## src/rtl/lsu_pkg.sv

```systemverilog
// Shared types for the load/store unit: FSM states, size and fault codes.
// Includes the request-time legality check used when a request is accepted.
package lsu_pkg;

  typedef enum logic [1:0] {
    ST_IDLE    = 2'b00,
    ST_ACCESS  = 2'b01,
    ST_RELEASE = 2'b10,
    ST_DONE    = 2'b11
  } state_t;

  localparam logic [1:0] SZ_BYTE = 2'b00;
  localparam logic [1:0] SZ_HALF = 2'b01;
  localparam logic [1:0] SZ_WORD = 2'b10;
  localparam logic [1:0] SZ_ILL  = 2'b11;

  localparam logic [1:0] FLT_NONE     = 2'b00;
  localparam logic [1:0] FLT_MISALIGN = 2'b01;
  localparam logic [1:0] FLT_TIMEOUT  = 2'b10;
  localparam logic [1:0] FLT_SIZE     = 2'b11;

  // Illegal size outranks misalignment.
  function automatic logic [1:0] req_fault(
    input logic [1:0] size,
    input logic [1:0] lo
  );
    logic [1:0] f;
    f = FLT_NONE;
    if (size == SZ_ILL)
      f = FLT_SIZE;
    else if (size == SZ_HALF && lo[0])
      f = FLT_MISALIGN;
    else if (size == SZ_WORD && lo != 2'b00)
      f = FLT_MISALIGN;
    return f;
  endfunction

endpackage

```

## src/rtl/load_extender.sv

```systemverilog
// Sign/zero extension of RAM read data for byte, halfword and word loads.
// Ports: mem_rdata, size, sign_ext in; result out (DATA_W wide).
module load_extender
  import lsu_pkg::*;
#(
  parameter int DATA_W = 32
) (
  input  logic [DATA_W-1:0] mem_rdata,
  input  logic [1:0]        size,
  input  logic              sign_ext,
  output logic [DATA_W-1:0] result
);

  always_comb begin
    result = '0;
    unique case (size)
      SZ_BYTE: begin
        result = {{(DATA_W-8){sign_ext & mem_rdata[7]}},
                  mem_rdata[7:0]};
      end
      SZ_HALF: begin
        result = {{(DATA_W-16){sign_ext & mem_rdata[15]}},
                  mem_rdata[15:0]};
      end
      default: begin
        result[31:0] = mem_rdata[31:0];
        // Only wider-than-32 paths have bits to fill.
        for (int i = 32; i < DATA_W; i++)
          result[i] = sign_ext & mem_rdata[31];
      end
    endcase
  end

endmodule

```

## src/rtl/load_store_unit.sv

```systemverilog
// Single-outstanding load/store engine driving the RAM MOV/MOC handshake.
// Ports: req/wr/size/sign_ext/addr/wdata in; busy/done/fault/rdata out; mem_* bus.
module load_store_unit
  import lsu_pkg::*;
#(
  parameter int DATA_W  = 32,
  parameter int ADDR_W  = 9,
  parameter int TIMEOUT = 15
) (
  input  logic              main_clk,
  input  logic              reset,
  input  logic              req,
  input  logic              wr,
  input  logic [1:0]        size,
  input  logic              sign_ext,
  input  logic [ADDR_W-1:0] addr,
  input  logic [DATA_W-1:0] wdata,
  output logic              busy,
  output logic              done,
  output logic              fault,
  output logic [1:0]        fault_code,
  output logic [DATA_W-1:0] rdata,
  output logic              mem_mov,
  output logic              mem_rw,
  output logic [1:0]        mem_dl,
  output logic [ADDR_W-1:0] mem_addr,
  output logic [DATA_W-1:0] mem_wdata,
  input  logic [DATA_W-1:0] mem_rdata,
  input  logic              mem_moc
);

  localparam int CNT_W = $clog2(TIMEOUT + 1);
  localparam logic [CNT_W-1:0] CNT_LAST = CNT_W'(TIMEOUT - 1);

  state_t            state, state_nx;
  logic [CNT_W-1:0]  cnt;
  logic              wr_q;
  logic [1:0]        size_q;
  logic              sext_q;
  logic [1:0]        flt_q;
  logic [1:0]        req_flt;
  logic              tmo;
  logic [DATA_W-1:0] ext;

  assign req_flt = req_fault(size, addr[1:0]);
  assign tmo     = (cnt == CNT_LAST);

  load_extender #(.DATA_W(DATA_W)) u_ext (
    .mem_rdata (mem_rdata),
    .size      (size_q),
    .sign_ext  (sext_q),
    .result    (ext)
  );

  always_ff @(posedge main_clk or negedge reset) begin
    if (!reset) state <= ST_IDLE;
    else        state <= state_nx;
  end

  always_comb begin
    state_nx = state;
    unique case (state)
      ST_IDLE: begin
        if (req)
          state_nx = (req_flt != FLT_NONE) ? ST_DONE : ST_ACCESS;
      end
      ST_ACCESS: begin
        if (mem_moc)  state_nx = ST_RELEASE;
        else if (tmo) state_nx = ST_DONE;
      end
      ST_RELEASE: begin
        if (!mem_moc) state_nx = ST_DONE;
      end
      ST_DONE: state_nx = ST_IDLE;
      default: state_nx = ST_IDLE;
    endcase
  end

  always_comb begin
    busy       = 1'b0;
    done       = 1'b0;
    fault      = 1'b0;
    fault_code = FLT_NONE;
    mem_mov    = 1'b0;
    mem_rw     = 1'b0;
    unique case (state)
      ST_IDLE: ;
      ST_ACCESS: begin
        busy    = 1'b1;
        mem_mov = 1'b1;
        mem_rw  = ~wr_q;
      end
      ST_RELEASE: busy = 1'b1;
      ST_DONE: begin
        busy       = 1'b1;
        done       = 1'b1;
        fault      = (flt_q != FLT_NONE);
        fault_code = flt_q;
      end
      default: ;
    endcase
  end

  always_ff @(posedge main_clk or negedge reset) begin
    if (!reset) begin
      mem_addr  <= '0;
      mem_wdata <= '0;
      wr_q      <= 1'b0;
      size_q    <= SZ_BYTE;
      sext_q    <= 1'b0;
      flt_q     <= FLT_NONE;
      cnt       <= '0;
      rdata     <= '0;
    end else begin
      if (state == ST_IDLE && req) begin
        mem_addr  <= addr;
        mem_wdata <= wdata;
        wr_q      <= wr;
        size_q    <= size;
        sext_q    <= sign_ext;
        flt_q     <= req_flt;
        cnt       <= '0;
      end
      if (state == ST_ACCESS) begin
        if (mem_moc) begin
          if (!wr_q) rdata <= ext;
        end else begin
          cnt <= cnt + CNT_W'(1);
          if (tmo) flt_q <= FLT_TIMEOUT;
        end
      end
    end
  end

  assign mem_dl = size_q;

endmodule
```

## config.mk

```make
export PLATFORM = ihp-sg13g2
export DESIGN_NAME = load_store_unit
export DESIGN_NICKNAME = d
export VERILOG_FILES = /design/src/rtl/lsu_pkg.sv /design/src/rtl/load_extender.sv /design/src/rtl/load_store_unit.sv
export SDC_FILE = /design/constraint.sdc
export NUM_CORES = 1
export LEC_CHECK = 0
export ABC_AREA = 1
export BUFFER_PORTS_ARGS = -buffer_cell sg13g2_buf_4
export CELL_PAD_IN_SITES_DETAIL_PLACEMENT = 2
export CELL_PAD_IN_SITES_GLOBAL_PLACEMENT = 2
export CORE_MARGIN = 25
export CORE_UTILIZATION = 31
export CTS_CLUSTER_SIZE = 4
export DETAILED_ROUTE_END_ITERATION = 6
export MAX_ROUTING_LAYER = Metal4
export PLACE_DENSITY_LB_ADDON = 0.1
export SKIP_CTS_REPAIR_TIMING = 1
export SLEW_MARGIN = 20
export SYNTH_ARGS = -nofsm -noshare
export SYNTH_HDL_FRONTEND = slang
export SYNTH_SLANG_ARGS = --single-unit
```

## constraint.sdc

```tcl
create_clock -name main_clk -period 1.3 [get_ports main_clk]
set_input_delay 0.13 -clock main_clk [delete_from_list [all_inputs] [get_ports main_clk]]
set_output_delay 0.13 -clock main_clk [all_outputs]
set_load 0.01 [all_outputs]
```

==> results.toml, run 1 <==
[worst_hold_path]
holdCritStartpoint = "mem_rdata[1]"
hold_depth = 3
min_to = "rdata[1]"
min_path_type = "in -> reg"

[power_and_ir_drop]
power_frac_clock_pct = 22.7
power_density_nw_per_um2 = 1160
netSwitchingFraction_pct = 24.0
pwr-share-seq_pct = 47.7
vdd_drop_max_uv = 19000
power_frac_comb_pct = 29.6
internal_power_w = 0.00919
power_leakage_nw = 745
p_switching_w = 0.00290

[cells_and_area]
drive_above_1_share_pct = 32.9
mostFrequentLayoutCells = "buf_4 (165), dfrbpq_1 (85), nand2_1 (71)"
syn2layout_area_growth_pct = 55.0
antenna_cells = 0
nets = 670
design_area_um2 = 10400
layout_commonest_cell = "buf_4"
post-route-util_pct = 49.5

[sta]
tns_ps = 0
worst_clock_skew_ps = 8.45
tightestPinTransition_ps = 288
fin_crit_ps = 1160
hold_viol = 0
slew_headroom_pct = 88.5
finalSetupViolations = 0
fmax_mhz = 860
slew_violations = 0
period_share_pct = 89.4
rsz0062_at_grt = "no"
drv_fanout = 1
whs_ps = 14.9

[worst_setup_path]
path_max_fanout = 8
crit_top_cell = "buf_2"
crit_buf_inv = 3
worst-endpoint-required_ps = 1170
path_class = "reg -> out"
end_kind = "output pin"
arrival_ps = 1030
reg2reg_slack_ps = 160
r2r_cells = 5
cp_cell_sequence = "nor3_2 > buf_2 > buf_2 > buf_4"
slowest_stage = "dfrbpq_1"
critPathTopFamily = "buffers and inverters"
r2r_end = "mem_wdata[31]"
cp-start-kind = "register"
cpPeakStageDelay_ps = 250
regToRegStartpoint = "state[1]"

[route]
wl_per_cell_um = 32.6
drc = 0
num_vias = 3186
viasPerCell = 5.33
wl_um = 19500
firstDrtPassIters = 4
ant_nets = 0
drtIter0Drc = 108

[placed_design]
gp_congestion = 0.671
hpwl_um = 15500
dpl_cell_area_um2 = 9300
portBuffers = 162

[grt]
track_usage_pct = 9.00
grt_pass1_vias = 3529
grt_first_pass_wirelength_um = 27400
antenna_found_initial = 0
grt_overflow = 0
grt_max_degree = 17

[floorplan]
core_area_um2 = 21100
die_x_um = 197
die-area_um2 = 39000
row_count = 38
start_util_pct = 31.9
tap-cell-count = 0
die_h_um = 197
ios = 163

[cts]
htree_levels = 4
cts.sinks = 85
insertion_delay_ps = 300
cts-root-buf = "buf_8"
cts_buffers = 17
clkTransAtPathRegs_ps = 30
cts_tree = "built"
clockBufferDepth = 2

[status]
violations = "max-fanout violations"
status = "finished with violations"

[synthesis]
synthCells = 361
ys_seq_area_share_pct = 61.8
yosys_warnings = 1
synth_area_um2 = 6730
ys_types = 18
ys_ff_latch = 85
synth_nets = 442
synth.avg_cell_area_um2 = 18.7

[flow_run]
cap_violations = 0
-- Yosys cell counts --
cell type  instances  share of area (%)
inv_2              1               0.11
buf_2              5               0.67
dfrbpq_1          85                 62
inv_1             30                2.4
nor3_2             2               0.49
buf_1             11                1.2
nand3_1           22                3.0
buf_4              2               0.43
nor2_2             1               0.16
nand2_2            2               0.32
a22oi_1            2               0.32
o21ai_1           19                2.6
a21oi_1            3               0.40
nand4_1            1               0.16
nor2b_1            5               0.67
nand2_1           71                7.7
nor2_1            56                6.0
mux2_1            43                 12
-- worst max-delay path by stage --
stage                     slack [ps]      start     endpoint  cells after the start
after floorplan                  280  mem_dl[1]    rdata[22]                      8
after global placement           190   state[1]  mem_addr[0]                      5
after detailed placement         170   state[1]  mem_addr[0]                      5
after CTS                        -50   state[0]       mem_rw                      5
after global routing              40   state[1]     flt_q[0]                      7
final                            140   state[1]       mem_rw                      4
-- per-layer routing --
| layer | routed length (um) | global-route usage [%] | up-vias |
|---|---|---|---|
| Metal1 | - | - | 1693 |
| Metal2 | 11300 | 16.8 | 1475 |
| Metal3 | 8100 | 9.98 | 18 |
| Metal4 | 91 | 0 | 0 |
| Metal5 | 0 | - | - |
-- registers in the layout, indices dropped and copies added, names as in the netlist --
| signal | cells |
|---|---|
| sext_q | 1 |
| mem_addr | 9 |
| rdata | 32 |
| mem_wdata | 32 |
| state | 2 |
| flt_q | 2 |
| mem_dl | 2 |
| cnt | 4 |
| wr_q | 1 |
-- kinds of logic after synthesis --
family	synth area share (%)
buffers and inverters	4.82
multiplexers	11.6
AND/OR/NAND/NOR	18.5
AO/OA/AOI/OAI	3.29
flip-flops	61.8
-- per-stage QoR --
step / cells / total power, W / worst slack [ps]
after floorplan: 361 / 0.00716 / 277
after global routing: 598 / 0.0127 / 35.9
after detailed placement: 549 / 0.00940 / 173
after global placement: 549 / 0.00928 / 191
after CTS: 577 / 0.0122 / -48.9
final: 598 / 0.0121 / 138
-- worst register-to-register path: cells and delay by family (launching register included) --
family                 cells  stage delay [ps]
buffers and inverters      2              270
flip-flops                 1              250
multiplexers               1              170
AND/OR/NAND/NOR            2              330
-- power by group through the flow --
stage               Combinational [W]  Sequential (W)  Clock (W)
finish                        0.00358         0.00576    0.00274
global route                  0.00393         0.00588    0.00289
CTS                           0.00362         0.00578    0.00280
detailed placement            0.00361         0.00579          0
global placement              0.00352         0.00577          0
floorplan                     0.00131         0.00585          0
-- area by class of cell --
type                    count  area, um2
flip-flops and latches     85       4160
repair buffers            227       3050
clock buffers              17        749
fillers                  1303      10700
inverters                  31        172
clock inverters            11       59.9
multi-input cells         227       2240
(Power assumes the default switching activity.)
==> inputs of run 2 (changes only) <==
Settings changed: BUFFER_PORTS_ARGS -buffer_cell sg13g2_buf_4 to -buffer_cell sg13g2_buf_2.
==> run 2 against run 1 <==
Against the previous run:
- the flow still finishes with violations (max-fanout violations)
- critical endpoint is now rdata[1]
- first-iteration DRC count is 28% higher
- via count is 3.1% lower
- routed wire length is 4.9% lower
- largest power group unchanged
- die area stayed put
- sequential power is 0.9% lower
- register-to-register slack worse by 40 ps
==> results.toml, run 2 (synthesis gave the netlist of run 1 again) <==
[grt]
track_usage_pct = 8.87
grt_max_degree = 17
grt_first_pass_wirelength_um = 27000
antenna_found_initial = 0
grt_overflow = 0
grt_pass1_vias = 3506

[cts]
clockBufferDepth = 2
cts_buffers = 17
clkTransAtPathRegs_ps = 30
cts.sinks = 85
htree_levels = 4
insertion_delay_ps = 300
cts-root-buf = "buf_8"
cts_tree = "built"

[cells_and_area]
mostFrequentLayoutCells = "buf_2 (174), dfrbpq_1 (85), nand2_1 (70)"
syn2layout_area_growth_pct = 39.0
drive_above_1_share_pct = 33.6
layout_commonest_cell = "buf_2"
design_area_um2 = 9360
nets = 662
top_regs = "mem_wdata x32, rdata x32, mem_addr x9"
antenna_cells = 0

[route]
wl_metal4_um = 172
wl_um = 18600
drtIter0Drc = 138
viasPerCell = 5.23
num_vias = 3086
wl_metal2_um = 10500
firstDrtPassIters = 4
drc = 0
wl_per_cell_um = 31.5
ant_nets = 0
metal3_length_um = 7890

[sta]
hold_viol = 0
slew_violations = 0
fin_crit_ps = 1180
worst_clock_skew_ps = 5.09
slew_headroom_pct = 89.5
rsz0062_at_grt = "no"
fmax_mhz = 848
finalSetupViolations = 0
whs_ps = 11.4
tightestPinTransition_ps = 263
setup_slack_ps = 121
period_share_pct = 90.7
drv_fanout = 1
tns_ps = 0

[floorplan]
die_x_um = 197
ios = 163
core_area_um2 = 21100
start_util_pct = 31.9
die-area_um2 = 39000
row_count = 38
tap-cell-count = 0
die_h_um = 197

[worst_setup_path]
path_class = "reg -> reg"
crit_buf_inv = 4
cp_cell_sequence = "inv_1 > nor3_2 > buf_2 > nand2_2 > buf_1 > buf_1 > o21ai_1"
path_max_fanout = 8
critPathTopFamily = "buffers and inverters"
worst-endpoint-required_ps = 1460
slowest_stage = "dfrbpq_1"
cpPeakStageDelay_ps = 200
crit_top_cell = "buf_1"
arrival_ps = 1340
cp-start-kind = "register"
end_kind = "register"

[placed_design]
dpl_cell_area_um2 = 8400
hpwl_um = 15200
gp_congestion = 0.672
portBuffers = 162
post-place-ws_ps = 72.7

[power_and_ir_drop]
power_leakage_nw = 776
power_density_nw_per_um2 = 1220
vdd_drop_max_uv = 14500
finalPower_w = 0.0114

[flow_run]
cap_violations = 0

[status]
status = "finished with violations"
violations = "max-fanout violations"

[worst_hold_path]
min_path_type = "in -> reg"
==> run 2: cell types whose count changed in the layout (fill, tap and decap cells not counted), sizes merged <==
cell	before	now
dlygate4sd3	19	7
buf	225	229
==> run 2: area by class of cell <==
cell class / instances / area [um2]
Timing Repair Buffer: 219 / 1970
Fill cell: 1405 / 11700
Multi-Input combinational cell: 227 / 2250
Clock inverter: 11 / 59.9
Clock buffer: 17 / 749
Inverter: 31 / 171
Sequential cell: 85 / 4160
==> run 2: worst min-delay path, stage by stage <==
cell	delay, ps
buf_2	60
inv_1	30
o21ai_1	50
==> run 2: metrics by stage <==
stage / util [%] / instances
finish: 44.4 / 590
global route: 44.4 / 590
floorplan: - / 361
global placement: 39.8 / 551
detailed placement: 39.8 / 551
CTS: 43.6 / 579
==> run 2: path summary, 6_finish.rpt <==
check | startpoint | to | slack (ps) | cells past startpoint
setup / recovery | state[0] | rdata[1] | 120 | 7
hold / removal | mem_rdata[5] | rdata[5] | 10 | 3
setup reg to reg | state[0] | rdata[1] | 120 | 7
hold reg to reg | rdata[5] | rdata[5] | 290 | 2
max in group asynchronous | reset | mem_addr[0] | 810 | 3
min in group asynchronous | reset | mem_wdata[21] | 30 | 1
==> run 2: power breakdown <==
part           switching, W  internal (W)
clock network      0.000857       0.00187
registers          0.000450       0.00526
logic               0.00147       0.00149
==> run 2: layer usage <==
metal,global-route usage [%],vias up,share of wire (%)
Metal1,-,1679,-
Metal2,16.4,1395,57
Metal3,9.89,12,42
Metal4,0,0,0.93
Metal5,-,-,0
==> inputs of run 3 (changes only) <==
Settings changed: BUFFER_PORTS_ARGS -buffer_cell sg13g2_buf_2 to default, CORE_UTILIZATION 31 to 39, DONT_BUFFER_PORTS from default to 1.
==> run 3 against run 2 <==
Against the previous run:
- the run ends with negative hold slack, max-fanout violations unresolved
- design area down 12%
- non-clock buffer count shrank 131
- routed wire length fell by 3.9%
- setup slack got worse by 50 ps
- via count shrank 12%
- critical path type unchanged
==> results.toml, run 3 (synthesis gave the netlist of run 1 again) <==
[worst_hold_path]
min_path_type = "in -> async"

[sta]
setup_slack_ps = 71.8
finalSetupViolations = 0
tightestPinTransition_ps = 356
period_share_pct = 94.5
whs_ps = -106
slew_violations = 0
slew_headroom_pct = 85.8
worst_clock_skew_ps = 7.58
hold_viol = 86
fmax_mhz = 814
drv_fanout = 2
fin_crit_ps = 1230

[power_and_ir_drop]
power_density_nw_per_um2 = 1160
finalPower_w = 0.00961
pwr-share-seq_pct = 64.5
internal_power_w = 0.00713
power_leakage_nw = 582
netSwitchingFraction_pct = 25.8
power_frac_comb_pct = 18.1
p_switching_w = 0.00248
vdd_drop_max_uv = 11400
power_frac_clock_pct = 17.4

[cts]
cts_buffers = 17
cts.sinks = 85
clockBufferDepth = 2
insertion_delay_ps = 340
cts_tree = "built"
cts-root-buf = "buf_4"
clkTransAtPathRegs_ps = 40
htree_levels = 4

[cells_and_area]
mostFrequentLayoutCells = "dfrbpq_1 (85), nand2_1 (70), dlygate4sd3_1 (63)"
drive_above_1_share_pct = 6.32
regArea_um2 = 4160
top_regs = "mem_wdata x32, rdata x32, mem_addr x9"
layout_commonest_cell = "dfrbpq_1"
multi_input_area_um2 = 2250
antenna_cells = 0
syn2layout_area_growth_pct = 22.7
nFillCells = 1013
design_area_um2 = 8260
nets = 531

[floorplan]
tap-cell-count = 0
start_util_pct = 40.1
core_area_um2 = 16800
die-area_um2 = 32900
row_count = 34
ios = 163
die_h_um = 181
die_x_um = 181

[route]
wl_per_cell_um = 38.9
drc = 0
drtIter0Drc = 102
metal3_length_um = 7310
wl_metal2_um = 10500
wl_um = 17800
viasPerCell = 5.93
firstDrtPassIters = 3
wl_metal4_um = 8
num_vias = 2722
ant_nets = 0

[worst_setup_path]
path_max_fanout = 8
end_kind = "register"
cp-start-kind = "register"
arrival_ps = 1440
path_class = "reg -> reg"
cp_cell_sequence = "nor2_1 > nand2_1 > buf_1 > buf_2 > mux2_1"
slowest_stage = "buf_1"
worst-endpoint-required_ps = 1520
cpPeakStageDelay_ps = 220

[grt]
grt_max_degree = 86
grt_pass1_vias = 2764
grt_first_pass_wirelength_um = 22700
track_usage_pct = 8.91
antenna_found_initial = 0
grt_overflow = 0

[placed_design]
gp_congestion = 0.693
portBuffers = 0
post-place-ws_ps = 158
hpwl_um = 12300
dpl_cell_area_um2 = 6770

[status]
status = "finished with violations"
violations = "negative hold slack, max-fanout violations"

[flow_run]
cap_violations = 0
[run 3: worst max-delay path: cells and delay by family, from the launching register on]
kind          cells  cell delay, ps
flops             1             190
buf+inv           2             410
simple gates      2             320
mux               1             180
[run 3: through the flow]
stage | setup TNS [ps] | util (%) | std cells | hold slack [ps]
finish | 0 | 49.3 | 459 | -106
global route | -108 | 49.3 | 459 | -110
CTS | 0 | 43.1 | 396 | -118
detailed placement | 0 | 40.4 | 368 | 248
global placement | 0 | 40.4 | 368 | 246
floorplan | 0 | - | 361 | 227
[run 3: power by group through the flow]
| stage | clock network [W] | registers, W | logic [W] |
|---|---|---|---|
| floorplan | 0 | 0.00585 | 0.00131 |
| global placement | 0 | 0.00626 | 0.00152 |
| detailed placement | 0 | 0.00625 | 0.00159 |
| CTS | 0.00170 | 0.00624 | 0.00158 |
| global route | 0.00183 | 0.00636 | 0.00196 |
| finish | 0.00167 | 0.00619 | 0.00174 |
[run 3: final timing paths]
kind	slack (ps)	to	depth (start not counted)	start
hold reg to reg	310	cnt[3]	1	cnt[3]
setup / recovery	70	mem_wdata[19]	5	state[0]
max in group asynchronous	1360	rdata[3]	0	reset
hold / removal	-110	mem_wdata[22]	0	reset
min in group main_clk	-10	rdata[15]	4	mem_rdata[15]
setup reg to reg	70	mem_wdata[19]	5	state[0]
[run 3: layout make-up]
type                    count  share of cell area (%)
clock inverters            11                   0.724
clock buffers              17                    4.74
repair buffers             88                    14.9
inverters                  31                    2.06
flip-flops and latches     85                    50.4
multi-input cells         227                    27.2
[run 3: routing by layer]
| layer | up-vias | part of all wire [%] | track usage (%) |
|---|---|---|---|
| Metal3 | 2 | 41 | 10.2 |
| Metal1 | 1417 | - | - |
| Metal5 | - | 0 | - |
| Metal4 | 0 | 0.045 | 0 |
| Metal2 | 1303 | 59 | 16.2 |
